<file path="config.mk">
export PLATFORM = ihp-sg13g2
export DESIGN_NAME = sdp_ew_operand_dispatch_flat
export DESIGN_NICKNAME = d
export VERILOG_FILES = /design/src/rtl/sdp_ew_operand_dispatch_if.sv /design/src/rtl/sdp_ew_operand_dispatch.sv /design/src/flat_wrapper.sv
export SDC_FILE = /design/constraint.sdc
export NUM_CORES = 1
export LEC_CHECK = 0
export BUFFER_PORTS_ARGS = -buffer_cell sg13g2_buf_4
export CAP_MARGIN = 30
export CORE_UTILIZATION = 50
export DETAILED_ROUTE_END_ITERATION = 7
export MAX_ROUTING_LAYER = Metal4
export PLACE_DENSITY = 0.78
export RECOVER_POWER = 25
export SLEW_MARGIN = 10
export SYNTH_ARGS = -nofsm -noshare
export SYNTH_HDL_FRONTEND = slang
export SYNTH_SLANG_ARGS = --single-unit
</file>
<file path="constraint.sdc">
create_clock -name nvdla_core_clk -period 1.6 [get_ports nvdla_core_clk]
set_input_delay 0.48 -clock nvdla_core_clk [delete_from_list [all_inputs] [get_ports nvdla_core_clk]]
set_output_delay 0.48 -clock nvdla_core_clk [all_outputs]
set_load 0.05 [all_outputs]
</file>
<file path="src/rtl/sdp_ew_operand_dispatch_if.sv">
// Valid/ready stream bundle used for the DMA beat input and both operand outputs.
interface sdp_ew_operand_dispatch_if #(
    parameter int W = 16
);
    logic [W-1:0] pd;
    logic         pvld;
    logic         prdy;

    modport master (output pd, output pvld, input prdy);
    modport slave  (input pd, input pvld, output prdy);
endinterface

</file>
<file path="src/rtl/sdp_ew_operand_dispatch.sv">
// Unpacks 64-bit element-wise DMA beats into 16-bit operands and forks them onto
// the ALU and MUL operand streams, one layer per op_en_load.
module sdp_ew_operand_dispatch #(
    parameter int DW = 16,
    parameter int BW = 64,
    parameter int CW = 24
) (
    input  logic                      nvdla_core_clk,
    input  logic                      nvdla_core_rstn,
    input  logic                      op_en_load_i,
    input  logic                      reg2dp_ew_alu_bypass_i,
    input  logic                      reg2dp_ew_alu_src_i,
    input  logic                      reg2dp_ew_mul_bypass_i,
    input  logic                      reg2dp_ew_mul_src_i,
    input  logic [CW-1:0]             reg2dp_elem_num_i,
    sdp_ew_operand_dispatch_if.slave  dma_rd_i,
    sdp_ew_operand_dispatch_if.master ew_alu_in_o,
    sdp_ew_operand_dispatch_if.master ew_mul_in_o,
    output logic                      dispatch_done_o
);

    typedef enum logic [1:0] {
        IDLE,
        RUN,
        DONE
    } state_t;

    state_t        state_q, state_d;
    logic          aluAct_q, aluAct_d;
    logic          mulAct_q, mulAct_d;
    logic [CW-1:0] elemNum_q, elemNum_d;
    logic [CW-1:0] elemCnt_q, elemCnt_d;
    logic [1:0]    lane_q, lane_d;
    logic          beatVld_q, beatVld_d;
    logic [BW-1:0] beatPd_q, beatPd_d;
    logic          aluSent_q, aluSent_d;
    logic          mulSent_q, mulSent_d;

    logic          inRun;
    logic          bothMode;
    logic          loadAluAct;
    logic          loadMulAct;
    logic          aluVld;
    logic          mulVld;
    logic          aluFire;
    logic          mulFire;
    logic          elemDone;
    logic          lastLane;
    logic          lastElem;
    logic          beatRelease;
    logic          dmaRdy;
    logic          beatAccept;
    logic [1:0]    aluIdx;
    logic [1:0]    mulIdx;
    logic [DW-1:0] laneData [4];

    // Split the held beat into its four operand lanes, lane 0 in the low bits.
    always_comb begin
        for (int i = 0; i < 4; i++) begin
            laneData[i] = beatPd_q[i*DW +: DW];
        end
    end

    // Handshake, element-completion and beat-release decode for the current lane.
    always_comb begin
        inRun       = (state_q == RUN);
        bothMode    = aluAct_q & mulAct_q;
        loadAluAct  = ~reg2dp_ew_alu_bypass_i & reg2dp_ew_alu_src_i;
        loadMulAct  = ~reg2dp_ew_mul_bypass_i & reg2dp_ew_mul_src_i;
        aluVld      = inRun & beatVld_q & aluAct_q & ~aluSent_q;
        mulVld      = inRun & beatVld_q & mulAct_q & ~mulSent_q;
        aluFire     = aluVld & ew_alu_in_o.prdy;
        mulFire     = mulVld & ew_mul_in_o.prdy;
        elemDone    = inRun & beatVld_q
                    & (~aluAct_q | aluSent_q | aluFire)
                    & (~mulAct_q | mulSent_q | mulFire);
        lastLane    = bothMode ? (lane_q == 2'd1) : (lane_q == 2'd3);
        lastElem    = (elemCnt_q == elemNum_q);
        beatRelease = elemDone & (lastLane | lastElem);
        dmaRdy      = inRun & (~beatVld_q | (beatRelease & ~lastElem));
        beatAccept  = dma_rd_i.pvld & dmaRdy;
        aluIdx      = bothMode ? {lane_q[0], 1'b0} : lane_q;
        mulIdx      = bothMode ? {lane_q[0], 1'b1} : lane_q;
    end

    assign dma_rd_i.prdy    = dmaRdy;
    assign ew_alu_in_o.pvld = aluVld;
    assign ew_mul_in_o.pvld = mulVld;
    assign ew_alu_in_o.pd   = laneData[aluIdx];
    assign ew_mul_in_o.pd   = laneData[mulIdx];
    assign dispatch_done_o  = (state_q == DONE);

    // Layer sequencing: latch the config on load, walk elements, then pulse done.
    always_comb begin
        state_d   = state_q;
        aluAct_d  = aluAct_q;
        mulAct_d  = mulAct_q;
        elemNum_d = elemNum_q;
        elemCnt_d = elemCnt_q;
        lane_d    = lane_q;
        beatVld_d = beatVld_q;
        beatPd_d  = beatPd_q;
        aluSent_d = aluSent_q;
        mulSent_d = mulSent_q;

        case (state_q)
            IDLE: begin
                if (op_en_load_i) begin
                    aluAct_d  = loadAluAct;
                    mulAct_d  = loadMulAct;
                    elemNum_d = reg2dp_elem_num_i;
                    elemCnt_d = '0;
                    lane_d    = '0;
                    aluSent_d = 1'b0;
                    mulSent_d = 1'b0;
                    beatVld_d = 1'b0;
                    state_d   = (loadAluAct | loadMulAct) ? RUN : DONE;
                end
            end
            RUN: begin
                if (elemDone) begin
                    aluSent_d = 1'b0;
                    mulSent_d = 1'b0;
                    lane_d    = beatRelease ? 2'd0 : lane_q + 2'd1;
                    elemCnt_d = elemCnt_q + 1'b1;
                    if (lastElem) begin
                        state_d = DONE;
                    end
                end else begin
                    aluSent_d = aluSent_q | aluFire;
                    mulSent_d = mulSent_q | mulFire;
                end
                if (beatAccept) begin
                    beatVld_d = 1'b1;
                    beatPd_d  = dma_rd_i.pd;
                end else if (beatRelease) begin
                    beatVld_d = 1'b0;
                end
            end
            DONE: begin
                state_d = IDLE;
            end
            default: begin
                state_d = IDLE;
            end
        endcase
    end

    // State and datapath registers; reset aborts any layer and drops a held beat.
    always_ff @(posedge nvdla_core_clk or negedge nvdla_core_rstn) begin
        if (!nvdla_core_rstn) begin
            state_q   <= IDLE;
            aluAct_q  <= 1'b0;
            mulAct_q  <= 1'b0;
            elemNum_q <= '0;
            elemCnt_q <= '0;
            lane_q    <= '0;
            beatVld_q <= 1'b0;
            beatPd_q  <= '0;
            aluSent_q <= 1'b0;
            mulSent_q <= 1'b0;
        end else begin
            state_q   <= state_d;
            aluAct_q  <= aluAct_d;
            mulAct_q  <= mulAct_d;
            elemNum_q <= elemNum_d;
            elemCnt_q <= elemCnt_d;
            lane_q    <= lane_d;
            beatVld_q <= beatVld_d;
            beatPd_q  <= beatPd_d;
            aluSent_q <= aluSent_d;
            mulSent_q <= mulSent_d;
        end
    end

endmodule

</file>
<file path="src/flat_wrapper.sv">
// flat-port wrapper written by rule: the top's interface ports become plain ports
module sdp_ew_operand_dispatch_flat 
#(
    parameter int DW = 16,
    parameter int BW = 64,
    parameter int CW = 24
)
  (nvdla_core_clk, nvdla_core_rstn, op_en_load_i, reg2dp_ew_alu_bypass_i, reg2dp_ew_alu_src_i, reg2dp_ew_mul_bypass_i, reg2dp_ew_mul_src_i, reg2dp_elem_num_i, dispatch_done_o, dma_rd_i_pd, dma_rd_i_pvld, dma_rd_i_prdy, ew_alu_in_o_pd, ew_alu_in_o_pvld, ew_alu_in_o_prdy, ew_mul_in_o_pd, ew_mul_in_o_pvld, ew_mul_in_o_prdy);
  sdp_ew_operand_dispatch_if #(.W(BW)) dma_rd_i_i ();
  sdp_ew_operand_dispatch_if #(.W(DW)) ew_alu_in_o_i ();
  sdp_ew_operand_dispatch_if #(.W(DW)) ew_mul_in_o_i ();
  input  logic nvdla_core_clk;
  input  logic nvdla_core_rstn;
  input  logic op_en_load_i;
  input  logic reg2dp_ew_alu_bypass_i;
  input  logic reg2dp_ew_alu_src_i;
  input  logic reg2dp_ew_mul_bypass_i;
  input  logic reg2dp_ew_mul_src_i;
  input  logic [CW-1:0] reg2dp_elem_num_i;
  output logic dispatch_done_o;
  input wire logic [$bits(dma_rd_i_i.pd)-1:0] dma_rd_i_pd;
  input wire logic [$bits(dma_rd_i_i.pvld)-1:0] dma_rd_i_pvld;
  output wire logic [$bits(dma_rd_i_i.prdy)-1:0] dma_rd_i_prdy;
  output wire logic [$bits(ew_alu_in_o_i.pd)-1:0] ew_alu_in_o_pd;
  output wire logic [$bits(ew_alu_in_o_i.pvld)-1:0] ew_alu_in_o_pvld;
  input wire logic [$bits(ew_alu_in_o_i.prdy)-1:0] ew_alu_in_o_prdy;
  output wire logic [$bits(ew_mul_in_o_i.pd)-1:0] ew_mul_in_o_pd;
  output wire logic [$bits(ew_mul_in_o_i.pvld)-1:0] ew_mul_in_o_pvld;
  input wire logic [$bits(ew_mul_in_o_i.prdy)-1:0] ew_mul_in_o_prdy;
  assign dma_rd_i_i.pd = dma_rd_i_pd;
  assign dma_rd_i_i.pvld = dma_rd_i_pvld;
  assign dma_rd_i_prdy = dma_rd_i_i.prdy;
  assign ew_alu_in_o_pd = ew_alu_in_o_i.pd;
  assign ew_alu_in_o_pvld = ew_alu_in_o_i.pvld;
  assign ew_alu_in_o_i.prdy = ew_alu_in_o_prdy;
  assign ew_mul_in_o_pd = ew_mul_in_o_i.pd;
  assign ew_mul_in_o_pvld = ew_mul_in_o_i.pvld;
  assign ew_mul_in_o_i.prdy = ew_mul_in_o_prdy;
  sdp_ew_operand_dispatch #(.DW(DW), .BW(BW), .CW(CW)) u_core (.nvdla_core_clk(nvdla_core_clk), .nvdla_core_rstn(nvdla_core_rstn), .op_en_load_i(op_en_load_i), .reg2dp_ew_alu_bypass_i(reg2dp_ew_alu_bypass_i), .reg2dp_ew_alu_src_i(reg2dp_ew_alu_src_i), .reg2dp_ew_mul_bypass_i(reg2dp_ew_mul_bypass_i), .reg2dp_ew_mul_src_i(reg2dp_ew_mul_src_i), .reg2dp_elem_num_i(reg2dp_elem_num_i), .dma_rd_i(dma_rd_i_i), .ew_alu_in_o(ew_alu_in_o_i), .ew_mul_in_o(ew_mul_in_o_i), .dispatch_done_o(dispatch_done_o));
endmodule
</file>
==> flow_summary.json, run 1 <==
{
  "status": "complete, but fails checks",
  "failed_checks": "fanout limit, setup timing",
  "synth_compound_area_share_pct": 3.63,
  "drt_iter0_markers": 315,
  "peakVddDrop_mv": 11.0,
  "period_share_pct": 118,
  "yosysMostFrequentCell": "dfrbpq_1",
  "netlist_instances": 477,
  "gp_congestion": 0.606,
  "layout-drive-gt1-share_pct": 34.7,
  "yosys.area.top_type": "dfrbpq_1",
  "tns_ns": -11.95,
  "ff2ff_path_depth": 10,
  "avgSynthCellArea_um2": 23.8,
  "synth-seq-area-share_pct": 52.3,
  "die_y_um": 186,
  "cp_slowest_cell": "dfrbpq_1",
  "cts_max_level": 5,
  "synth_comb_area_leader": "multiplexers",
  "initial_utilization_pct": 51.2,
  "die_w_um": 186,
  "fin_cells": 761,
  "ys_top_cells_by_count": "dfrbpq_1 (121), mux2_1 (95), mux4_1 (32), xnor2_1 (28), nor2_1 (21)",
  "cap_violations": 0,
  "cp_cell_sequence": "xnor2_1, nand4_1, nor4_2, buf_2, a21oi_2, nand2b_2, buf_8",
  "ys_types": 32,
  "grt_max_degree": 17,
  "fmax_mhz": 529,
  "grt_pass1_vias": 5152,
  "cts_inserted_buffers": 49,
  "yosys-top-cells-area": "dfrbpq_1 (52%), mux2_1 (15%), mux4_1 (11%)",
  "wl_metal3_um": 10800,
  "synth.net_count": 575,
  "cts.clk_slew.worst_paths_ns": 0.02,
  "port_buffers": 133,
  "critPathCaptureType": "primary output",
  "fillers": 798,
  "synth_ff_type": "dfrbpq_1",
  "dieArea_um2": 34400,
  "synth_mux_area_share_pct": 26.0,
  "grt_pass1_wl_um": 37600,
  "dr.pass1.iters": 4,
  "cts_tree": "built",
  "hp-start": "u_core.aluSent_q",
  "synth_top_area_share_pct": 52.3,
  "slew_headroom_pct": 89.9,
  "reg2reg_slack_ns": -0.09,
  "routed_via_density": 6.39,
  "rsz0062_at_grt": "yes",
  "vias": 4861,
  "antenna_found_initial": 0,
  "drt_wl_total_um": 26400,
  "setup_viol": 97,
  "power_density_nw_per_um2": 1040,
  "core_um2": 22100,
  "pin_count": 134,
  "route.detailed.drc": 0,
  "hp-class": "reg2reg",
  "ys_warn_count": 1,
  "cts.sinks": 121,
  "final_period_minus_worst_setup_slack_ns": 1.89,
  "rows": 39,
  "synth_xor_area_share_pct": 3.97,
  "root_buffer": "buf_8",
  "finalNetCount": 854,
  "track_usage_pct": 13.2,
  "clock_latency_ns": 0.37,
  "arrival_ns": 1.41,
  "crit_path_end": "dma_rd_i_prdy",
  "critical_path_cell_count": 7,
  "drv_fanout": 1,
  "cp.required_ns": 1.12,
  "synthesis.area_um2": 11300,
  "holdBufCountCts": 0,
  "area_growth_pct": 45.4,
  "max_stage_delay_ns": 0.20,
  "crit_buf_inv": 2,
  "timing.final.ws_setup_ns": -0.292,
  "r2r-end": "u_core.beatPd_q[13]",
  "tap_cells": 0,
  "hpwl_um": 17800,
  "insertedDiodeCount": 0,
  "wl_metal2_um": 15000,
  "r2r-start": "u_core.aluAct_q",
  "holdWs_ns": 0.303,
  "clock_path_buffers": 3,
  "post-place-cells": 674,
  "crit_start": "u_core.elemCnt_q[15]",
  "overflow": 0,
  "clock_skew_ns": 0.00953,
  "cellLeakagePower_nw": 553,
  "worstPathMaxFanout": 2,
  "ys_seq_elements": 121,
  "cpLargestDelayFamily": "simple AND/OR/NAND/NOR gates",
  "placed_area_um2": 13800,
  "drv_slew": 0,
  "wl_metal4_um": 606,
  "worstSetupStartpointType": "flop",
  "pre_cts_slack_ns": -0.220,
  "fin_area_um2": 16500,
  "avgRoutedWirePerCell_um": 34.7,
  "synthSimpleGateAreaFrac_pct": 8.72,
  "hold_viol": 0,
  "worst_pin_slew_ns": 0.254,
  "crit_type": "reg2out",
  "ant_nets": 0
}
## timing repair
action                                  CTS  global route
hold endpoints to repair                  0             0
setup buffers                            19            21
endpoints found under the setup margin   35           111
gates resized for setup                  59            48
pin swaps                                13            13
## state kept, by name, indices dropped and copies added, names as in the netlist
name,flops
u_core.elemNum_q,24
u_core.mulSent_q,1
u_core.aluSent_q,1
u_core.beatVld_q,1
u_core.lane_q,2
u_core.aluAct_q,1
u_core.elemCnt_q,24
u_core.beatPd_q,64
u_core.mulAct_q,1
u_core.state_q,2
## power breakdown
part | switching [mW] | total [mW] | internal (mW)
sequential | 0.658 | 6.47 | 5.81
clock | 1.19 | 4.16 | 2.97
combinational | 2.87 | 6.54 | 3.68
## per-stage QoR
stage,utilization (%),power [mW]
after floorplan,-,9.91
after global placement,62.4,11.6
after detailed placement,62.4,11.8
after CTS,72.1,16.5
after global routing,74.4,17.8
final,74.4,17.2
## worst register-to-register path, stage by stage (launching register included)
cell and delay, ns:
dfrbpq_2 0.19, buf_8 0.08, buf_8 0.07, a221oi_1 0.17, nand3_1 0.18, buf_1 0.10, a221oi_1 0.21, buf_4 0.20
buf_16 0.10, buf_16 0.08, mux2_1 0.17
## how the worst min path moves through the flow
stage,end,cells after the start,slack (ns)
global route,u_core.beatPd_q[23],2,0.28
detailed placement,u_core.aluSent_q,2,0.29
floorplan,u_core.state_q[1],1,0.27
global placement,u_core.state_q[1],1,0.29
finish,u_core.aluSent_q,2,0.30
CTS,u_core.beatPd_q[19],2,0.29
## per-layer routing
| metal | share of wire (%) | global-route usage, % | vias up |
|---|---|---|---|
| Metal5 | 0 | - | - |
| Metal4 | 2.3 | 0 | 0 |
| Metal3 | 41 | 14.4 | 111 |
| Metal2 | 57 | 25.0 | 2305 |
| Metal1 | - | - | 2445 |
## cell usage in the layout (no fill, tap or decap), types with 3 or more instances in the layout
| cell | instances |
|---|---|
| inv_1 | 22 |
| buf_8 | 72 |
| or3_1 | 5 |
| o21ai_1 | 18 |
| nor3_1 | 5 |
| nor2_1 | 20 |
| a21o_1 | 3 |
| nor2b_1 | 7 |
| or2_1 | 4 |
| dfrbpq_1 | 100 |
| nand2b_1 | 4 |
| nand4_1 | 17 |
| mux4_1 | 32 |
| dfrbpq_2 | 21 |
| buf_2 | 15 |
| a21oi_1 | 12 |
| buf_4 | 116 |
| buf_16 | 33 |
| a22oi_1 | 5 |
| xnor2_1 | 28 |
| mux2_1 | 95 |
| buf_1 | 78 |
| and4_1 | 3 |
| nand2_1 | 13 |
| nand3_1 | 9 |
| xor2_1 | 3 |
| and2_1 | 7 |
## cell families after synthesis
logic type | Yosys count
buf+inv | 52
flops | 121
compound gates | 42
mux | 127
xor+xnor | 31
simple gates | 104
## area by class of cell
| cell class | count | area [um2] | area share (%) |
|---|---|---|---|
| repair buffers | 265 | 4080 | 24.7 |
| clock buffers | 49 | 1500 | 9.12 |
| flip-flops and latches | 121 | 5970 | 36.2 |
| multi-input cells | 304 | 4820 | 29.2 |
| inverters | 15 | 81.6 | 0.495 |
| clock inverters | 7 | 38.1 | 0.231 |
No activity file was read; power rests on OpenSTA's default activity.
==> inputs of run 2 (changes only) <==
CELL_PAD_IN_SITES_DETAIL_PLACEMENT = 2   (was unset)
CELL_PAD_IN_SITES_GLOBAL_PLACEMENT = 2   (was unset)
CORE_UTILIZATION = 36   (was 50)
PLACE_DENSITY = unset   (was 0.78)
PLACE_DENSITY_LB_ADDON = 0.1   (was unset)
==> run 2 against run 1 <==
  * The flow still finishes with violations (fanout limit, setup timing)
  * Count of clock-buffer cells in the layout did not move
  * Via count fell by 2.9%
  * Sequential power fell by 0.8%
  * Sequential cell count did not move
  * First-iteration DRC count fell by 50%
  * Worst hold slack improved by 0.0021 ns
  * Cell count rose by 0.26%
  * Worst setup slack got worse by 0.081 ns
  * Utilization fell by 22 points
  * Largest cell class unchanged
==> flow_summary.json, run 2 (synthesis gave the netlist of run 1 again) <==
{
  "core_um2": 30800,
  "track_usage_pct": 11.3,
  "fin_area_um2": 16200,
  "timing.final.ws_setup_ns": -0.372,
  "drv_slew": 0,
  "fmax_mhz": 507,
  "power_density_nw_per_um2": 1030,
  "hp-class": "in2reg",
  "finalNetCount": 856,
  "gp_congestion": 0.604,
  "cap_violations": 0,
  "largest_register": "u_core.beatPd_q",
  "avgRoutedWirePerCell_um": 36.5,
  "area_growth_pct": 43.3,
  "drt_wl_total_um": 27800,
  "tap_cells": 0,
  "combPwrFrac_pct": 36.9,
  "grt_pass1_vias": 5485,
  "cts.sinks": 121,
  "p_switching_mw": 4.58,
  "wl_metal2_um": 16200,
  "antenna_found_initial": 0,
  "insertedDiodeCount": 0,
  "largest_reg_flops": 64,
  "die_w_um": 212,
  "arrival_ns": 1.49,
  "grt_pass1_wl_um": 41900,
  "wl_metal3_um": 11400,
  "netSwitchingFraction_pct": 27.3,
  "dieArea_um2": 45100,
  "cts_inserted_buffers": 49,
  "drv_fanout": 1,
  "cp.required_ns": 1.12,
  "power.share.sequential_pct": 38.3,
  "rsz0062_at_grt": "yes",
  "worstPathMaxFanout": 2,
  "layout_common_cells": "buf_4 (118), dfrbpq_1 (115), mux2_1 (95), buf_1 (82), buf_8 (80)",
  "top_regs": "u_core.beatPd_q: 64 flops, u_core.elemCnt_q: 24 flops, u_core.elemNum_q: 24 flops",
  "slew_headroom_pct": 86.0,
  "clock_skew_ns": 0.00691,
  "crit_type": "reg2out",
  "cellLeakagePower_nw": 1060,
  "clkPwrFrac_pct": 24.9,
  "p_int_mw": 12.2,
  "final_period_minus_worst_setup_slack_ns": 1.97,
  "hpwl_um": 20400,
  "fillers": 1724,
  "hold_depth": 2,
  "cts_tree": "built",
  "critPathCaptureType": "primary output",
  "hold_viol": 0,
  "rows": 46,
  "placed_area_um2": 13900,
  "drt_iter0_markers": 157,
  "grt_max_degree": 17,
  "dr.pass1.iters": 4,
  "setup_viol": 86,
  "layout-drive-gt1-share_pct": 32.6,
  "peakVddDrop_mv": 9.49,
  "port_buffers": 133,
  "status": "complete, but fails checks",
  "failed_checks": "fanout limit, setup timing",
  "holdWs_ns": 0.305,
  "routed_via_density": 6.18,
  "cts.clk_slew.worst_paths_ns": 0.02,
  "cts_max_level": 5,
  "worst_pin_slew_ns": 0.351,
  "vias": 4719,
  "period_share_pct": 123,
  "initial_utilization_pct": 36.8,
  "route.detailed.drc": 0,
  "die_y_um": 212,
  "clock_latency_ns": 0.37,
  "overflow": 0,
  "worstSetupStartpointType": "flop",
  "ant_nets": 0,
  "clock_path_buffers": 3,
  "final_common_cell": "buf_4",
  "root_buffer": "buf_8",
  "wl_metal4_um": 259,
  "pin_count": 134,
  "ff2ff_path_depth": 11
}
run 2: cell types whose count changed in the layout (fill, tap and decap cells not counted), sizes merged:
| cell | delta |
|---|---|
| buf | +2 |
run 2: what timing repair did:
item,in CTS,in global routing
setup buffers,13,12
gates resized for setup,39,37
endpoints found under the setup margin,92,104
pin swaps,5,7
hold buffers,0,0
run 2: through the flow:
stage | worst slack, ns | cells | utilization [%] | power [mW] | TNS, ns
2_1_floorplan | 0.00210 | 477 | - | 9.91 | 0
3_3_place_gp | -0.125 | 683 | 45.2 | 11.7 | -7.60
3_5_place_dp | -0.184 | 686 | 45.3 | 11.8 | -12.17
4_1_cts | -0.404 | 755 | 51.9 | 16.6 | -8.62
5_1_grt | -0.472 | 763 | 52.7 | 17.4 | -17.14
6_report | -0.372 | 763 | 52.7 | 16.8 | -10.50
run 2: final timing paths:
path | slack (ns) | end | startpoint
min in group asynchronous | 0.45 | u_core.elemCnt_q[17] | nvdla_core_rstn
worst min register to register | 0.32 | u_core.elemNum_q[8] | u_core.elemNum_q[8]
worst min-delay path | 0.30 | u_core.beatPd_q[22] | dma_rd_i_pd[22]
worst max register to register | -0.07 | u_core.beatPd_q[28] | u_core.elemNum_q[5]
worst max-delay path | -0.37 | dma_rd_i_prdy | u_core.elemNum_q[5]
max in group asynchronous | 0.19 | u_core.elemCnt_q[3] | nvdla_core_rstn
run 2: metal layers:
layer / share of wire, % / global-route usage (%) / up-vias
Metal1: - / - / 2447
Metal2: 58 / 21.6 / 2240
Metal3: 41 / 12.1 / 32
Metal4: 0.93 / 0.0392 / 0
Metal5: 0 / - / -
run 2: layout make-up:
cell class / count / area, um2 / share of cell area [%]
clock inverter: 7 / 38.1 / 0.235
timing repair buffer: 267 / 3850 / 23.7
clock buffer: 49 / 1500 / 9.26
multi-input combinational: 304 / 4830 / 29.7
sequential: 121 / 5940 / 36.6
inverter: 15 / 83.5 / 0.514
run 2: power by group through the flow:
stage	clock network [mW]	registers [mW]	logic, mW
final	4.17	6.42	6.18
after global routing	4.37	6.54	6.50
after CTS	4.20	6.41	5.98
after detailed placement	0	6.41	5.42
after global placement	0	6.34	5.32
after floorplan	0	6.19	3.72
run 2: critical path: stages (launching register included):
cell and delay, ns:
dfrbpq_2 0.19, xnor2_1 0.17, nand4_1 0.20, nor4_2 0.14, buf_2 0.15, a21oi_2 0.06
nand2b_2 0.12, buf_8 0.10
==> inputs of run 3 (changes only) <==
PLACE_DENSITY = 0.78   (was unset)
PLACE_DENSITY_LB_ADDON = unset   (was 0.1)
==> run 3 against run 2 <==
  * The flow still finishes with violations (fanout limit, setup timing)
  * Via count rose by 2.7%
  * Fmax grew 3.3%
  * Sequential share of layout area shrank 0.15 points
  * Clock skew up 0.012 ns
  * Cell count up 0.13%
  * Total power grew 2.6%
  * Global-route usage rose by 0.69 points
  * Routed wire length rose by 11%
==> flow_summary.json, run 3 (synthesis gave the netlist of run 1 again) <==
{
  "status": "complete, but fails checks",
  "failed_checks": "fanout limit, setup timing",
  "die_y_um": 212,
  "fin_area_um2": 16300,
  "post-place-cells": 679,
  "cap_violations": 0,
  "final_period_minus_worst_setup_slack_ns": 1.91,
  "fin_util_pct": 53.1,
  "fin_cells": 764,
  "top_regs": "u_core.beatPd_q: 64 flops, u_core.elemCnt_q: 24 flops, u_core.elemNum_q: 24 flops",
  "grt_pass1_wl_um": 43700,
  "layout-drive-gt1-share_pct": 34.2,
  "fmax_mhz": 524,
  "worstSetupStartpointType": "flop",
  "root_buffer": "buf_8",
  "dr.pass1.iters": 4,
  "tap_cells": 0,
  "antenna_found_initial": 0,
  "vias": 4845,
  "period_share_pct": 119,
  "overflow": 0,
  "pin_count": 134,
  "area_growth_pct": 44.2,
  "routed_via_density": 6.34,
  "port_buffers": 133,
  "cts.clk_slew.worst_paths_ns": 0.02,
  "cp_cell_sequence": "xnor2_1, nand4_1, nor4_2, buf_2, a21oi_2, nand2b_1, buf_8",
  "hold_viol": 0,
  "largest_reg_flops": 64,
  "insertedDiodeCount": 0,
  "clock_latency_ns": 0.38,
  "arrival_ns": 1.43,
  "drv_fanout": 1,
  "critPathCaptureType": "primary output",
  "cp_slowest_cell": "dfrbpq_1",
  "power_density_nw_per_um2": 1050,
  "cts_inserted_buffers": 49,
  "grt_max_degree": 17,
  "slew_headroom_pct": 88.6,
  "cts_tree": "built",
  "holdBufCountCts": 0,
  "worst_pin_slew_ns": 0.285,
  "setup_viol": 59,
  "hpwl_um": 20700,
  "largest_register": "u_core.beatPd_q",
  "rsz0062_at_grt": "yes",
  "layout_common_cells": "buf_4 (113), dfrbpq_1 (108), mux2_1 (95), buf_8 (82), buf_1 (78)",
  "hp-class": "in2reg",
  "worstPathMaxFanout": 2,
  "ant_nets": 0,
  "drv_slew": 0,
  "track_usage_pct": 12.0,
  "initial_utilization_pct": 36.8,
  "drt_wl_total_um": 30900,
  "cpLargestDelayFamily": "simple AND/OR/NAND/NOR gates",
  "dieArea_um2": 45100,
  "cp.required_ns": 1.12,
  "grt_pass1_vias": 5428,
  "avgRoutedWirePerCell_um": 40.5,
  "die_w_um": 212,
  "crit_buf_inv": 2,
  "clock_path_buffers": 3,
  "final_common_cell": "buf_4",
  "cts.sinks": 121,
  "crit_type": "reg2out",
  "drt_iter0_markers": 238,
  "peakVddDrop_mv": 23.0,
  "core_um2": 30800,
  "gp_congestion": 0.635,
  "clock_skew_ns": 0.0187,
  "cellLeakagePower_nw": 1060,
  "cts_max_level": 5,
  "max_stage_delay_ns": 0.21,
  "placed_area_um2": 13900,
  "rows": 46,
  "finalNetCount": 857,
  "route.detailed.drc": 0,
  "timing.final.ws_setup_ns": -0.309
}
## run 3: power by group
part	internal (mW)	switching, mW	total [mW]
logic	3.56	2.92	6.48
registers	5.80	0.696	6.50
clock network	2.97	1.25	4.22
## run 3: final cells by class
type	instances	area [um2]
clock inverters	7	38.1
multi-input cells	304	4830
flip-flops and latches	121	5950
inverters	15	83.5
clock buffers	49	1500
repair buffers	268	3940
fillers	1708	14500
## run 3: path summary, 6_finish.rpt
path                                 startpoint              endpoint  slack, ns  depth (start not counted)
setup / recovery           u_core.elemCnt_q[16]         dma_rd_i_prdy      -0.31                          7
hold / removal             reg2dp_elem_num_i[5]   u_core.elemNum_q[5]       0.30                          2
setup reg to reg           u_core.elemCnt_q[16]   u_core.beatPd_q[49]      -0.05                         12
hold reg to reg            u_core.elemNum_q[22]  u_core.elemNum_q[22]       0.33                          1
max in group asynchronous       nvdla_core_rstn   u_core.beatPd_q[12]       0.55                          3
min in group asynchronous       nvdla_core_rstn   u_core.beatPd_q[30]       0.60                          2
## run 3: stage by stage
stage | hold slack (ns) | total power [mW] | setup TNS [ns] | setup WS, ns
floorplan | 0.268 | 9.91 | 0 | 0.00210
global placement | 0.295 | 11.7 | -14.30 | -0.227
detailed placement | 0.300 | 11.8 | -16.89 | -0.278
CTS | 0.276 | 16.9 | -9.01 | -0.349
global route | 0.229 | 17.8 | -18.88 | -0.469
finish | 0.296 | 17.2 | -8.06 | -0.309
## run 3: repair_timing
action,in CTS,in global routing
gates resized for setup,63,34
setup buffers,32,9
pin swaps,11,8
endpoints found under the setup margin,61,111
## run 3: per-layer routing
| metal | global-route usage [%] | vias up | wire [um] |
|---|---|---|---|
| Metal5 | - | - | 0 |
| Metal4 | 0.0489 | 0 | 228 |
| Metal1 | - | 2450 | - |
| Metal3 | 13.1 | 46 | 12800 |
| Metal2 | 22.7 | 2349 | 17900 |
